**config.mk**
```make
export PLATFORM = ihp-sg13g2
export DESIGN_NAME = dpram_36k_port_arbiter_flat
export DESIGN_NICKNAME = d
export VERILOG_FILES = /design/src/rtl/dpram_36k_port_arbiter_if.sv /design/src/rtl/dpram_36k_port_arbiter.sv /design/src/flat_wrapper.sv
export SDC_FILE = /design/constraint.sdc
export NUM_CORES = 1
export LEC_CHECK = 0
export BUFFER_PORTS_ARGS = -buffer_cell sg13g2_buf_2
export CAP_MARGIN = 10
export CORE_ASPECT_RATIO = 1.25
export CORE_MARGIN = 20
export CORE_UTILIZATION = 50
export CTS_BUF_LIST = sg13g2_buf_8
export DETAILED_ROUTE_END_ITERATION = 8
export GPL_ROUTABILITY_DRIVEN = 0
export GPL_TIMING_DRIVEN = 0
export HOLD_SLACK_MARGIN = 0.12
export PLACE_DENSITY_LB_ADDON = 0.3
export SYNTH_ARGS = -nofsm -noshare
export SYNTH_HDL_FRONTEND = slang
export SYNTH_SLANG_ARGS = --single-unit
export TNS_END_PERCENT = 30
```
**constraint.sdc**
```tcl
create_clock -name clk -period 4 [get_ports clk]
set_input_delay 0.6 -clock clk [delete_from_list [all_inputs] [get_ports clk]]
set_output_delay 0.6 -clock clk [all_outputs]
set_load 0.05 [all_outputs]
```
**src/rtl/dpram_36k_port_arbiter_if.sv**
```systemverilog
// rtl/dpram_36k_port_arbiter_if.sv - requester and RAM-port signal bundle for the DPRAM port arbiter
//
// Groups both sides of the arbiter:
//   requester side : req0/req1, we0/we1, addr0/addr1, wdata0/wdata1 (in to arbiter)
//                    gnt0/gnt1, rvalid0/rvalid1, rdata0/rdata1 (out of arbiter)
//   RAM port side  : ram_wen, ram_ren, ram_wr_addr, ram_rd_addr, ram_wdata (out of arbiter)
//                    ram_rdata (in to arbiter, from the block RAM read port)
// slave  modport : the arbiter.
// master modport : the clients plus the block RAM that surround it.
interface dpram_36k_port_arbiter_if #(
  parameter int ADDR_WIDTH = 10,
  parameter int DATA_WIDTH = 36
);
  logic                  req0;
  logic                  req1;
  logic                  we0;
  logic                  we1;
  logic [ADDR_WIDTH-1:0] addr0;
  logic [ADDR_WIDTH-1:0] addr1;
  logic [DATA_WIDTH-1:0] wdata0;
  logic [DATA_WIDTH-1:0] wdata1;

  logic                  gnt0;
  logic                  gnt1;
  logic                  rvalid0;
  logic                  rvalid1;
  logic [DATA_WIDTH-1:0] rdata0;
  logic [DATA_WIDTH-1:0] rdata1;

  logic                  ram_wen;
  logic                  ram_ren;
  logic [ADDR_WIDTH-1:0] ram_wr_addr;
  logic [ADDR_WIDTH-1:0] ram_rd_addr;
  logic [DATA_WIDTH-1:0] ram_wdata;
  logic [DATA_WIDTH-1:0] ram_rdata;

  modport slave (
    input  req0, req1, we0, we1, addr0, addr1, wdata0, wdata1, ram_rdata,
    output gnt0, gnt1, rvalid0, rvalid1, rdata0, rdata1,
           ram_wen, ram_ren, ram_wr_addr, ram_rd_addr, ram_wdata
  );

  modport master (
    output req0, req1, we0, we1, addr0, addr1, wdata0, wdata1, ram_rdata,
    input  gnt0, gnt1, rvalid0, rvalid1, rdata0, rdata1,
           ram_wen, ram_ren, ram_wr_addr, ram_rd_addr, ram_wdata
  );
endinterface

```
**src/rtl/dpram_36k_port_arbiter.sv**
```systemverilog
// rtl/dpram_36k_port_arbiter.sv - two-requester round-robin arbiter for one block RAM port
//
// Time-shares the write+read channel pair of one block RAM port between two
// requesters, one single-word command per cycle.
//   clk : single rising-edge clock for arbiter and RAM port
//   rst : asynchronous, active-high reset
//   bus : dpram_36k_port_arbiter_if.slave
//         gnt0/gnt1     combinational accept, gated low during reset
//         ram_*         registered command onto the RAM port (one cycle after grant)
//         rvalid/rdata  registered read return, RD_LATENCY+2 cycles after grant
module dpram_36k_port_arbiter #(
  parameter int ADDR_WIDTH = 10,
  parameter int DATA_WIDTH = 36,
  parameter int RD_LATENCY = 1
) (
  input  logic                     clk,
  input  logic                     rst,
  dpram_36k_port_arbiter_if.slave  bus
);

  // One tag stage per cycle between grant and the cycle RAM read data is valid.
  localparam int STAGES = RD_LATENCY + 1;
  localparam int LAST   = STAGES - 1;

  typedef enum logic {
    PRIO_0 = 1'b0,
    PRIO_1 = 1'b1
  } prio_e;

  prio_e                 prio_q;
  prio_e                 prio_d;
  logic                  gnt0;
  logic                  gnt1;
  logic                  grant;

  logic                  cmd_we;
  logic [ADDR_WIDTH-1:0] cmd_addr;
  logic [DATA_WIDTH-1:0] cmd_wdata;

  logic                  ram_wen_q;
  logic                  ram_ren_q;
  logic [ADDR_WIDTH-1:0] ram_wr_addr_q;
  logic [ADDR_WIDTH-1:0] ram_rd_addr_q;
  logic [DATA_WIDTH-1:0] ram_wdata_q;

  logic [STAGES-1:0]     tag_vld;
  logic [STAGES-1:0]     tag_id;

  logic                  rvalid0_q;
  logic                  rvalid1_q;
  logic [DATA_WIDTH-1:0] rdata0_q;
  logic [DATA_WIDTH-1:0] rdata1_q;

  logic                  ret0;
  logic                  ret1;

  // Priority register.
  always_ff @(posedge clk or posedge rst) begin
    if (rst) begin
      prio_q <= PRIO_0;
    end else begin
      prio_q <= prio_d;
    end
  end

  // Grant decision and next priority. Only req/prio feed the grant so that
  // client payload timing never reaches the grant path.
  always_comb begin
    prio_d = prio_q;
    gnt0   = 1'b0;
    gnt1   = 1'b0;
    if (!rst) begin
      if (bus.req0 && (!bus.req1 || prio_q == PRIO_0)) begin
        gnt0 = 1'b1;
      end else if (bus.req1) begin
        gnt1 = 1'b1;
      end
    end
    if (gnt0) begin
      prio_d = PRIO_1;
    end else if (gnt1) begin
      prio_d = PRIO_0;
    end
  end

  assign grant = gnt0 | gnt1;

  // Granted command selection; with no grant the mux value is don't-care.
  always_comb begin
    cmd_we    = bus.we0;
    cmd_addr  = bus.addr0;
    cmd_wdata = bus.wdata0;
    if (gnt1) begin
      cmd_we    = bus.we1;
      cmd_addr  = bus.addr1;
      cmd_wdata = bus.wdata1;
    end
  end

  // RAM port command register. Address/data only load on their own strobe
  // so the port holds steady while idle.
  always_ff @(posedge clk or posedge rst) begin
    if (rst) begin
      ram_wen_q     <= 1'b0;
      ram_ren_q     <= 1'b0;
      ram_wr_addr_q <= '0;
      ram_rd_addr_q <= '0;
      ram_wdata_q   <= '0;
    end else begin
      ram_wen_q <= grant && cmd_we;
      ram_ren_q <= grant && !cmd_we;
      if (grant && cmd_we) begin
        ram_wr_addr_q <= cmd_addr;
        ram_wdata_q   <= cmd_wdata;
      end
      if (grant && !cmd_we) begin
        ram_rd_addr_q <= cmd_addr;
      end
    end
  end

  // Read tag pipeline: stage 0 lines up with the RAM command, the last stage
  // lines up with valid RAM read data. Reset drops in-flight reads.
  always_ff @(posedge clk or posedge rst) begin
    if (rst) begin
      tag_vld <= '0;
      tag_id  <= '0;
    end else begin
      tag_vld <= {tag_vld[STAGES-2:0], grant && !cmd_we};
      tag_id  <= {tag_id[STAGES-2:0], gnt1};
    end
  end

  assign ret0 = tag_vld[LAST] && !tag_id[LAST];
  assign ret1 = tag_vld[LAST] &&  tag_id[LAST];

  // Read return: steer RAM data to the tagged requester only.
  always_ff @(posedge clk or posedge rst) begin
    if (rst) begin
      rvalid0_q <= 1'b0;
      rvalid1_q <= 1'b0;
      rdata0_q  <= '0;
      rdata1_q  <= '0;
    end else begin
      rvalid0_q <= ret0;
      rvalid1_q <= ret1;
      if (ret0) begin
        rdata0_q <= bus.ram_rdata;
      end
      if (ret1) begin
        rdata1_q <= bus.ram_rdata;
      end
    end
  end

  assign bus.gnt0        = gnt0;
  assign bus.gnt1        = gnt1;
  assign bus.ram_wen     = ram_wen_q;
  assign bus.ram_ren     = ram_ren_q;
  assign bus.ram_wr_addr = ram_wr_addr_q;
  assign bus.ram_rd_addr = ram_rd_addr_q;
  assign bus.ram_wdata   = ram_wdata_q;
  assign bus.rvalid0     = rvalid0_q;
  assign bus.rvalid1     = rvalid1_q;
  assign bus.rdata0      = rdata0_q;
  assign bus.rdata1      = rdata1_q;

endmodule

```
**src/flat_wrapper.sv**
```systemverilog
// flat-port wrapper written by rule: the top's interface ports become plain ports
module dpram_36k_port_arbiter_flat 
#(
  parameter int ADDR_WIDTH = 10,
  parameter int DATA_WIDTH = 36,
  parameter int RD_LATENCY = 1
)
  (clk, rst, bus_req0, bus_req1, bus_we0, bus_we1, bus_addr0, bus_addr1, bus_wdata0, bus_wdata1, bus_ram_rdata, bus_gnt0, bus_gnt1, bus_rvalid0, bus_rvalid1, bus_rdata0, bus_rdata1, bus_ram_wen, bus_ram_ren, bus_ram_wr_addr, bus_ram_rd_addr, bus_ram_wdata);
  dpram_36k_port_arbiter_if #(.ADDR_WIDTH(ADDR_WIDTH), .DATA_WIDTH(DATA_WIDTH)) bus_i ();
  input  logic clk;
  input  logic rst;
  input wire logic [$bits(bus_i.req0)-1:0] bus_req0;
  input wire logic [$bits(bus_i.req1)-1:0] bus_req1;
  input wire logic [$bits(bus_i.we0)-1:0] bus_we0;
  input wire logic [$bits(bus_i.we1)-1:0] bus_we1;
  input wire logic [$bits(bus_i.addr0)-1:0] bus_addr0;
  input wire logic [$bits(bus_i.addr1)-1:0] bus_addr1;
  input wire logic [$bits(bus_i.wdata0)-1:0] bus_wdata0;
  input wire logic [$bits(bus_i.wdata1)-1:0] bus_wdata1;
  input wire logic [$bits(bus_i.ram_rdata)-1:0] bus_ram_rdata;
  output wire logic [$bits(bus_i.gnt0)-1:0] bus_gnt0;
  output wire logic [$bits(bus_i.gnt1)-1:0] bus_gnt1;
  output wire logic [$bits(bus_i.rvalid0)-1:0] bus_rvalid0;
  output wire logic [$bits(bus_i.rvalid1)-1:0] bus_rvalid1;
  output wire logic [$bits(bus_i.rdata0)-1:0] bus_rdata0;
  output wire logic [$bits(bus_i.rdata1)-1:0] bus_rdata1;
  output wire logic [$bits(bus_i.ram_wen)-1:0] bus_ram_wen;
  output wire logic [$bits(bus_i.ram_ren)-1:0] bus_ram_ren;
  output wire logic [$bits(bus_i.ram_wr_addr)-1:0] bus_ram_wr_addr;
  output wire logic [$bits(bus_i.ram_rd_addr)-1:0] bus_ram_rd_addr;
  output wire logic [$bits(bus_i.ram_wdata)-1:0] bus_ram_wdata;
  assign bus_i.req0 = bus_req0;
  assign bus_i.req1 = bus_req1;
  assign bus_i.we0 = bus_we0;
  assign bus_i.we1 = bus_we1;
  assign bus_i.addr0 = bus_addr0;
  assign bus_i.addr1 = bus_addr1;
  assign bus_i.wdata0 = bus_wdata0;
  assign bus_i.wdata1 = bus_wdata1;
  assign bus_i.ram_rdata = bus_ram_rdata;
  assign bus_gnt0 = bus_i.gnt0;
  assign bus_gnt1 = bus_i.gnt1;
  assign bus_rvalid0 = bus_i.rvalid0;
  assign bus_rvalid1 = bus_i.rvalid1;
  assign bus_rdata0 = bus_i.rdata0;
  assign bus_rdata1 = bus_i.rdata1;
  assign bus_ram_wen = bus_i.ram_wen;
  assign bus_ram_ren = bus_i.ram_ren;
  assign bus_ram_wr_addr = bus_i.ram_wr_addr;
  assign bus_ram_rd_addr = bus_i.ram_rd_addr;
  assign bus_ram_wdata = bus_i.ram_wdata;
  dpram_36k_port_arbiter #(.ADDR_WIDTH(ADDR_WIDTH), .DATA_WIDTH(DATA_WIDTH), .RD_LATENCY(RD_LATENCY)) u_core (.clk(clk), .rst(rst), .bus(bus_i));
endmodule
```
* Yosys cells after proc, flatten, opt, wreduce, memory -nomap -nowiden
Cells that the tools add are included.
Cells by class: reductions and logical operators 10, bitwise logic cells 2, mux-type cells 10
Operators with widths (count):
- two-way mux 36 bit | 1
- two-way mux 10 bit | 1
- two-way mux 1 bit | 8
- logical AND 1 bit | 5
- zero test 1 bit | 3
- nonzero test 2 bit | 1
- logical OR 1 bit | 1
- NOT 1 bit | 1
- OR 1 bit | 1
Storage, ports and cells: flip-flop bits (word level) 137, word-level logic and storage cells 34, output and inout bits 134, bits of input ports 134

* Logic depth before layout (Yosys ltp)
Gate-level depths: netlist of run 1.
word-level depth 8, mapped depth 6, depth with buffers taken out 4

* Worst setup path before layout of run 1
No wires, ideal clock.
path type input -> output, start point input port rst, end point output port bus_gnt0, required time 3400 ps, arrival 3145 ps, stages on the path 2, slack 255 ps, path buffers 0, cells stage by stage inv_1 and3_1
Between the ends: longest elaborated chain between the ends 1
Ends and longest elaborated chain:
- start, declared | line flat_wrapper.sv:11 | input logic rst;
- two-way mux 1 bit | line dpram_36k_port_arbiter.sv:72 | if (!rst) begin
- end, declared | line flat_wrapper.sv:21 | output wire logic [$bits(bus_i.gnt0)-1:0] bus_gnt0;
No other way between the ends.

* Final worst setup path of run 1
start point input port rst, end point output port bus_gnt1
Between the ends: longest elaborated chain between the ends 1
Ends and longest elaborated chain:
- two-way mux 1 bit | line dpram_36k_port_arbiter.sv:72
- end, declared | line flat_wrapper.sv:22 | output wire logic [$bits(bus_i.gnt1)-1:0] bus_gnt1;
No other way between the ends.

==> impl_metrics.py, run 1 <==
metrics = {
    "outcome": {
        "outcome": "finished, violations left",
        "violations": "fanout limit",
    },
    "setup_path": {
        "critical_path_class": "input pin to primary output",
        "worstReg2RegStart": "u_core.prio_q",
        "worstPathMaxFanout": 8,
        "path_cells": "buf_2 -> nand2b_2 -> nor2b_2 -> buf_16 -> buf_1 -> buf_16 -> buf_1 -> buf_1 -> buf_2",
        "crit_start": "rst",
        "critPathRequiredTime_ns": 3.40,
        "start_kind": "input pin",
        "critical-path-slowest-cell": "buf_1",
        "arrival_ns": 2.10,
        "slowest_delay_ns": 0.32,
        "cpMostUsedCell": "buf_1",
        "worst-path-buf-inv": 7,
        "cp_top_family": "buffers and inverters",
        "end_kind": "primary output",
    },
    "drt": {
        "drt_pass1_iterations": 4,
        "wl_um": 25290,
        "drc": 0,
        "vias_per_cell": 5.633,
        "vias": 4022,
        "wire_per_inst_um": 35.41,
        "first_iter_violations": 119,
        "ant_nets": 0,
    },
    "logic_synthesis": {
        "yosys.area_share.simple_pct": 1.240,
        "yosys_warnings": 1,
        "yosys.area_share.xor_xnor_pct": 0,
        "synth_comb_area_leader": "multiplexers",
        "avgSynthCellArea_um2": 30.02,
        "ys_top_cells_by_area": "dfrbpq_1, mux2_1, buf_16",
        "synth_nets": 480,
        "synth-compound-area-share_pct": 0.3144,
        "ys_ff_latch": 136,
        "yosysSeqAreaShare_pct": 64.14,
        "muxShareOfSynthArea_pct": 30.39,
        "yosys.cell_types.count": 17,
        "netlist_instances": 346,
        "synth_top_cell_by_area": "dfrbpq_1",
        "synth_top_area_share_pct": 64.14,
        "syn_area_um2": 10390,
    },
    "timing": {
        "worst_slew_pin_slew_ns": 0.3881,
        "fin_crit_ns": 2.701,
        "hold_ws_ns": 0.1933,
        "skew_ns": 0.008689,
        "period_share_pct": 67.54,
        "drv_fanout": 1,
        "hold_viol": 0,
        "setup_tns_ns": 0,
        "setup_violations": 0,
        "slew_headroom_pct": 84.52,
        "slew_violations": 0,
        "timing.fmax_mhz": 370.2,
        "rsz0062_at_grt": "no",
    },
    "floorplan": {
        "die_height_um": 201.2,
        "die_x_um": 168.9,
        "rows": 41,
        "core_area_um2": 19940,
        "nWellTaps": 0,
        "top_level_ports": 268,
        "initial_utilization_pct": 52.10,
        "dieArea_um2": 33980,
    },
    "power_and_ir_drop": {
        "power_density_nw_per_um2": 356.7,
        "vdd_drop_max_mv": 6.006,
        "p_leak_nw": 490.0,
    },
    "cts": {
        "clockBufferDepth": 3,
        "cts_resized": 0,
        "cts_made_buffers": 49,
        "clock_latency_ns": 0.30,
        "cts.hold.buffers_added": 0,
        "clk_pin_slew_worst_paths_ns": 0.02,
        "cts-root-buf": "buf_8",
        "clkSinkCount": 136,
        "postCtsSetupBuffers": 0,
        "cts_tree": "built",
        "h-tree-depth": 5,
    },
    "min_path": {
        "hold_path.startpoint": "u_core.tag_id[0]",
        "min_path_type": "flip-flop to flip-flop",
    },
    "global_route": {
        "grt_pass1_vias": 4558,
        "grt_max_degree": 17,
        "grt.total_usage_pct": 10.01,
        "grt_pass1_wl_um": 36490,
        "antenna_found_initial": 0,
        "grt-ovfl-total": 0,
    },
    "layout": {
        "final_util_pct": 71.87,
        "syn2layout_area_growth_pct": 37.94,
        "diodes": 0,
        "design_area_um2": 14330,
        "seqCellArea_um2": 6662,
        "num-nets-final": 842,
        "fill_cells": 814,
        "multi_input_area_um2": 3319,
        "layout-drive-gt1-share_pct": 47.48,
    },
    "placed_design": {
        "post-dp-hpwl_um": 20490,
        "postPlaceCellArea_um2": 13130,
        "port_buffers": 267,
    },
    "job": {
        "drv_cap": 0,
    },
}
==> synthesized netlist by cell type <==
master,count
mux2_1,174
dfrbpq_1,136
buf_2,9
buf_8,5
buf_16,4
nand2_1,3
inv_1,2
nand2b_2,2
nand3_1,2
nand3b_1,2
a21oi_1,1
a21oi_2,1
and3_1,1
buf_4,1
nor2b_1,1
nor2b_2,1
o21ai_1,1
==> layout by cell type, fill, tap and decap left out <==
cell type    n
nand3_1      2
buf_2      276
inv_1       10
nand2b_2     2
nor2b_2      1
o21ai_1      1
a21oi_2      1
buf_16       4
mux2_1     174
nand2_1      3
dfrbpq_1   136
nor2b_1      1
buf_4        1
and3_1       1
nand3b_1     2
buf_1       44
buf_8       54
a21oi_1      1
==> worst register-to-register path, delay by kind of cell, from the launching register on <==
kind                   cells  stage delay [ns]
flip-flops                 1             0.19
multiplexers               2             0.34
AND/OR/NAND/NOR            2             0.29
buffers and inverters      5             0.97
==> registers in the layout, indices dropped and copies added, names as in the netlist <==
name / count
u_core.bus.rdata1: 36
u_core.bus.ram_wr_addr: 10
u_core.bus.ram_wdata: 36
u_core.tag_id: 2
u_core.tag_vld: 2
u_core.bus.ram_rd_addr: 10
u_core.bus.ram_wen: 1
u_core.bus.rvalid1: 1
u_core.bus.rvalid0: 1
u_core.prio_q: 1
u_core.bus.rdata0: 36
==> per-stage QoR <==
stage	total power, W	setup WS (ns)	cells
floorplan	0.003349	0.2552	346
global placement	0.003779	-0.3465	613
detailed placement	0.003799	1.284	657
CTS	0.005141	1.274	714
global route	0.005273	1.217	714
finish	0.005111	1.299	714
==> final cells by class <==
| type | instances | share of cell area [%] |
|---|---|---|
| timing repair buffer | 311 | 19.13 |
| buffer | 19 | 2.761 |
| clock buffer | 49 | 8.066 |
| sequential | 136 | 46.50 |
| clock inverter | 8 | 0.3039 |
| multi-input combinational | 189 | 23.16 |
| inverter | 2 | 0.07598 |
==> metal layers <==
layer | wire, µm | GRT usage (%)
Metal5 | 0 | 0
Metal3 | 11200 | 15.37
Metal4 | 558 | 0.3559
Metal2 | 13530 | 25.68
==> cell families (layout without fill, tap and decap cells) <==
kind of cell	Yosys count	after routing
mux	174	174
flops	136	136
buf+inv	21	389
simple gates	12	12
compound gates	3	3
==> final timing paths <==
check | to | slack [ns] | cells past startpoint
min in group asynchronous | u_core.bus.rdata1[30] | 0.85 | 4
min | u_core.tag_id[1] | 0.19 | 0
max in group asynchronous | u_core.bus.ram_wdata[23] | 2.43 | 7
min reg2reg | u_core.tag_id[1] | 0.19 | 0
max reg2reg | u_core.bus.ram_wdata[24] | 2.09 | 9
max | bus_gnt1 | 1.30 | 9
==> report_power, final <==
| part | internal (W) | total [W] | switching (W) |
|---|---|---|---|
| clock network | 0.000900 | 0.00133 | 0.000431 |
| registers | 0.00232 | 0.00244 | 0.000124 |
| logic | 0.000468 | 0.00134 | 0.000871 |
(Power assumes the default switching activity.)
==> run 2, diff against run 1 <==
==> constraint.sdc (replaced) <==
create_clock -name clk -period 2.8 [get_ports clk]
set_input_delay 0.42 -clock clk [delete_from_list [all_inputs] [get_ports clk]]
set_output_delay 0.42 -clock clk [all_outputs]
set_load 0.05 [all_outputs]
==> run 2 against run 1 <==
The run still ends with fanout limit unresolved; clock power up 44%; via count down 1.1%; utilization fell by 0.064 points; non-clock buffer count fell by 2; register-to-register slack worse by 1.2 ns; flip-flop and latch count unchanged; hold slack worse by 0.0023 ns; critical path depth is 1 lower; sequential share of layout area about the same; worst setup slack got worse by 0.85 ns; clock skew down 0.0028 ns; largest power group unchanged.
==> impl_metrics.py, run 2 (synthesized netlist as in run 1, its figures left out) <==
metrics = {
    "timing": {
        "hold_viol": 0,
        "period_share_pct": 84.03,
        "rsz0062_at_grt": "no",
        "slew_headroom_pct": 84.36,
        "slew_violations": 0,
        "fin_crit_ns": 2.353,
        "skew_ns": 0.005901,
        "drv_fanout": 1,
        "timing.fmax_mhz": 425.0,
        "setup_tns_ns": 0,
        "worst_slew_pin_slew_ns": 0.3921,
        "setup_violations": 0,
    },
    "cts": {
        "h-tree-depth": 5,
        "clock_latency_ns": 0.30,
        "clk_pin_slew_worst_paths_ns": 0.03,
        "clockBufferDepth": 3,
        "cts-root-buf": "buf_8",
        "postCtsSetupBuffers": 0,
        "cts_resized": 0,
        "clkSinkCount": 136,
        "cts.hold.buffers_added": 0,
        "cts_tree": "built",
        "cts_made_buffers": 49,
    },
    "power_and_ir_drop": {
        "power_density_nw_per_um2": 511.0,
        "p_leak_nw": 487.4,
        "vdd_drop_max_mv": 3.636,
    },
    "global_route": {
        "grt_pass1_vias": 4506,
        "antenna_found_initial": 0,
        "grt.total_usage_pct": 10.07,
        "grt-ovfl-total": 0,
        "grt_pass1_wl_um": 36620,
        "grt_max_degree": 17,
    },
    "setup_path": {
        "slowest_delay_ns": 0.32,
        "worstPathMaxFanout": 8,
        "path_cells": "nand2b_2 -> nor2b_2 -> buf_16 -> buf_1 -> buf_16 -> buf_1 -> buf_1 -> buf_2",
        "end_kind": "primary output",
        "arrival_ns": 1.93,
        "critPathRequiredTime_ns": 2.38,
        "start_kind": "flip-flop",
        "cpMostUsedCell": "buf_1",
        "critical_path_class": "flip-flop to primary output",
        "critical-path-slowest-cell": "buf_1",
    },
    "drt": {
        "vias_per_cell": 5.584,
        "drt_pass1_iterations": 4,
        "wl_um": 25520,
        "drc": 0,
        "ant_nets": 0,
        "first_iter_violations": 132,
        "vias": 3976,
        "dr_wl_metal4_um": 316,
        "routed-wl-metal3_um": 11140,
        "wire_per_inst_um": 35.84,
        "drt-metal2-wl_um": 14060,
    },
    "placed_design": {
        "place_inst": 655,
        "post-dp-hpwl_um": 20720,
        "port_buffers": 267,
        "postPlaceCellArea_um2": 13120,
    },
    "floorplan": {
        "dieArea_um2": 33980,
        "die_height_um": 201.2,
        "core_area_um2": 19940,
        "die_x_um": 168.9,
        "nWellTaps": 0,
        "top_level_ports": 268,
        "rows": 41,
        "initial_utilization_pct": 52.10,
    },
    "layout": {
        "design_area_um2": 14320,
        "fin_cells": 712,
        "final_util_pct": 71.81,
        "syn2layout_area_growth_pct": 37.82,
        "diodes": 0,
        "final_common_cell": "buf_2",
        "layout-drive-gt1-share_pct": 47.75,
        "num-nets-final": 840,
        "final_cell_mix": "buf_2, mux2_1, dfrbpq_1",
    },
    "outcome": {
        "violations": "fanout limit",
        "outcome": "finished, violations left",
    },
    "job": {
        "drv_cap": 0,
    },
    "min_path": {
        "min_path_type": "flip-flop to flip-flop",
    },
}
[run 2: changes by cell type in the layout (fill, tap and decap cells not counted), sizes merged]
| cell | delta |
|---|---|
| buf | -2 |
[run 2: worst paths after layout]
check                                       from                        to  slack, ns  cells after the start
max in group asynchronous                    rst  u_core.bus.ram_wdata[31]       1.52                      6
worst max-delay path               u_core.prio_q                  bus_gnt1       0.45                      8
worst min-delay path            u_core.tag_id[0]          u_core.tag_id[1]       0.19                      0
min in group asynchronous                    rst  u_core.bus.ram_wdata[20]       0.63                      3
worst min register to register  u_core.tag_id[0]          u_core.tag_id[1]       0.19                      0
worst max register to register     u_core.prio_q  u_core.bus.ram_wdata[28]       0.92                      9
[run 2: layout make-up]
type / count / area, µm²
clock inverter: 8 / 43.55
buffer: 19 / 395.5
fill: 818 / 5621
inverter: 2 / 12.70
clock buffer: 49 / 1156
sequential: 136 / 6662
multi-input combinational: 189 / 3319
timing repair buffer: 309 / 2727
[run 2: metrics by stage]
step / power, W / worst slack [ns] / hold WS, ns
finish: 0.007315 / 0.4472 / 0.1910
global route: 0.007543 / 0.2836 / 0.1940
detailed placement: 0.005434 / 0.4414 / 0.1848
global placement: 0.005379 / 0.1577 / 0.1871
floorplan: 0.004770 / 0.5080 / 0.1836
CTS: 0.007356 / 0.3843 / 0.1909
[run 2: worst max-delay path: cells and delay by family (launching register included)]
family                 cells  cell delay (ns)
buffers and inverters      6             1.15
flip-flops                 1             0.19
AND/OR/NAND/NOR            2             0.29
[run 2: report_power, final]
part / total, W / internal [W] / switching [W]
logic: 0.00191 / 0.000667 / 0.00124
registers: 0.00350 / 0.00331 / 0.000187
clock network: 0.00191 / 0.00129 / 0.000624
[run 2: per-layer routing]
| metal | vias to the layer above | track usage (%) | part of all wire [%] |
|---|---|---|---|
| Metal2 | 1845 | 26.53 | 55 |
| Metal4 | 3 | 0.1232 | 1.2 |
| Metal1 | 2085 | - | - |
| Metal5 | - | 0 | 0.024 |
| Metal3 | 43 | 15.11 | 44 |
==> run 3, diff against run 2 <==
==> constraint.sdc (replaced) <==
create_clock -name clk -period 2.2 [get_ports clk]
set_input_delay 0.33 -clock clk [delete_from_list [all_inputs] [get_ports clk]]
set_output_delay 0.33 -clock clk [all_outputs]
set_load 0.05 [all_outputs]
==> run 3 against run 2 <==
The flow still finishes with violations (fanout limit); design area barely moved; global-route usage did not move; flip-flop and latch count did not move; worst setup slack got worse by 0.27 ns; clock power rose by 27%; critical path type unchanged; largest cell class unchanged.
==> impl_metrics.py, run 3 (synthesized netlist as in run 1, its figures left out) <==
metrics = {
    "drt": {
        "first_iter_violations": 129,
        "wire_per_inst_um": 35.84,
        "vias_per_cell": 5.586,
        "vias": 3977,
        "ant_nets": 0,
        "wl_um": 25520,
        "drc": 0,
        "drt_pass1_iterations": 4,
    },
    "layout": {
        "num-nets-final": 840,
        "diodes": 0,
        "layout-drive-gt1-share_pct": 48.03,
        "final_util_pct": 71.82,
        "final_cell_mix": "buf_2, mux2_1, dfrbpq_1",
        "final_common_cell": "buf_2",
        "fin_cells": 712,
        "syn2layout_area_growth_pct": 37.85,
    },
    "timing": {
        "slew_headroom_pct": 88.09,
        "slew_violations": 0,
        "period_share_pct": 92.08,
        "fin_crit_ns": 2.026,
        "skew_ns": 0.006097,
        "hold_viol": 0,
        "rsz0062_at_grt": "no",
        "timing.fmax_mhz": 493.6,
        "setup_violations": 0,
        "worst_slew_pin_slew_ns": 0.2987,
        "drv_fanout": 1,
    },
    "outcome": {
        "outcome": "finished, violations left",
        "violations": "fanout limit",
    },
    "job": {
        "drv_cap": 0,
    },
    "cts": {
        "cts-root-buf": "buf_8",
        "cts_made_buffers": 49,
        "clock_latency_ns": 0.30,
        "h-tree-depth": 5,
        "cts_tree": "built",
        "clk_pin_slew_worst_paths_ns": 0.03,
        "clkSinkCount": 136,
        "clockBufferDepth": 3,
        "cts.hold.buffers_added": 0,
    },
    "placed_design": {
        "post-dp-hpwl_um": 20720,
        "port_buffers": 267,
        "place_inst": 655,
    },
    "setup_path": {
        "worstPathMaxFanout": 8,
        "cpMostUsedCell": "buf_2",
        "critical-path-slowest-cell": "buf_2",
        "arrival_ns": 1.70,
        "start_kind": "flip-flop",
        "slowest_delay_ns": 0.20,
        "critical_path_class": "flip-flop to primary output",
        "cp_top_family": "buffers and inverters",
        "path_cells": "nand2b_2 -> nor2b_2 -> buf_16 -> buf_2 -> buf_16 -> buf_1 -> buf_2 -> buf_2",
        "critPathRequiredTime_ns": 1.87,
        "worst-path-buf-inv": 6,
        "end_kind": "primary output",
    },
    "floorplan": {
        "nWellTaps": 0,
        "top_level_ports": 268,
        "die_x_um": 168.9,
        "rows": 41,
        "core_area_um2": 19940,
        "die_height_um": 201.2,
        "initial_utilization_pct": 52.10,
        "dieArea_um2": 33980,
    },
    "global_route": {
        "antenna_found_initial": 0,
        "grt_max_degree": 17,
        "grt-ovfl-total": 0,
        "grt_pass1_wl_um": 36620,
        "grt_pass1_vias": 4506,
        "grt.total_usage_pct": 10.07,
    },
    "min_path": {
        "min_path_type": "flip-flop to flip-flop",
    },
    "power_and_ir_drop": {
        "vdd_drop_max_mv": 4.631,
        "p_leak_nw": 487.6,
        "power_density_nw_per_um2": 650.5,
    },
}
-- run 3: cell count changes in the layout (fill, tap and decap cells not counted) --
cell	delta
buf_2	+2
buf_1	-2
-- run 3: cell type report --
| type | count | area (µm²) |
|---|---|---|
| Buffer | 19 | 395.5 |
| Clock buffer | 49 | 1156 |
| Clock inverter | 8 | 43.55 |
| Fill cell | 818 | 5617 |
| Inverter | 2 | 12.70 |
| Multi-Input combinational cell | 189 | 3319 |
| Sequential cell | 136 | 6662 |
| Timing Repair Buffer | 309 | 2731 |
-- run 3: where the power goes --
part	total, W	switching, W	internal, W
Clock	0.00243	0.000794	0.00164
Combinational	0.00243	0.00158	0.000849
Sequential	0.00445	0.000239	0.00421
Total	0.00931	0.00261	0.00670
-- run 3: path summary, 6_finish.rpt --
kind                                  start                       end  slack [ns]  depth (start not counted)
setup / recovery              u_core.prio_q                  bus_gnt1        0.17                          8
hold / removal             u_core.tag_id[0]          u_core.tag_id[1]        0.19                          0
setup reg to reg              u_core.prio_q  u_core.bus.ram_wdata[28]        0.55                          9
hold reg to reg            u_core.tag_id[0]          u_core.tag_id[1]        0.19                          0
max in group asynchronous               rst  u_core.bus.ram_wdata[31]        1.01                          6
min in group asynchronous               rst  u_core.bus.ram_wdata[20]        0.54                          3
-- run 3: layer usage --
layer   vias up  routed length [µm]  track usage, %
Metal1     2086                   -               -
Metal2     1849               14100           26.53
Metal3       42               11130           15.11
Metal4        0                 283          0.1232
Metal5        -                   0               0
-- run 3: through the flow --
stage                     power [W]  area [µm²]  TNS [ns]  hold slack [ns]  setup slack (ns)
after floorplan            0.006071       10390         0           0.1836           0.08805
after detailed placement   0.006916       13120         0           0.1848           0.02144
after global placement     0.006846       12810   -0.2623           0.1871           -0.2623
final                      0.009314       14320         0           0.1910            0.1743
after global routing       0.009600       14320         0           0.1940           0.04396
after CTS                  0.009361       14320         0           0.1909           0.04641
-- run 3: what timing repair did --
action,4_1_cts,5_1_grt
gates resized for setup,1,1
setup buffers,0,0
setup endpoints to repair,1,1
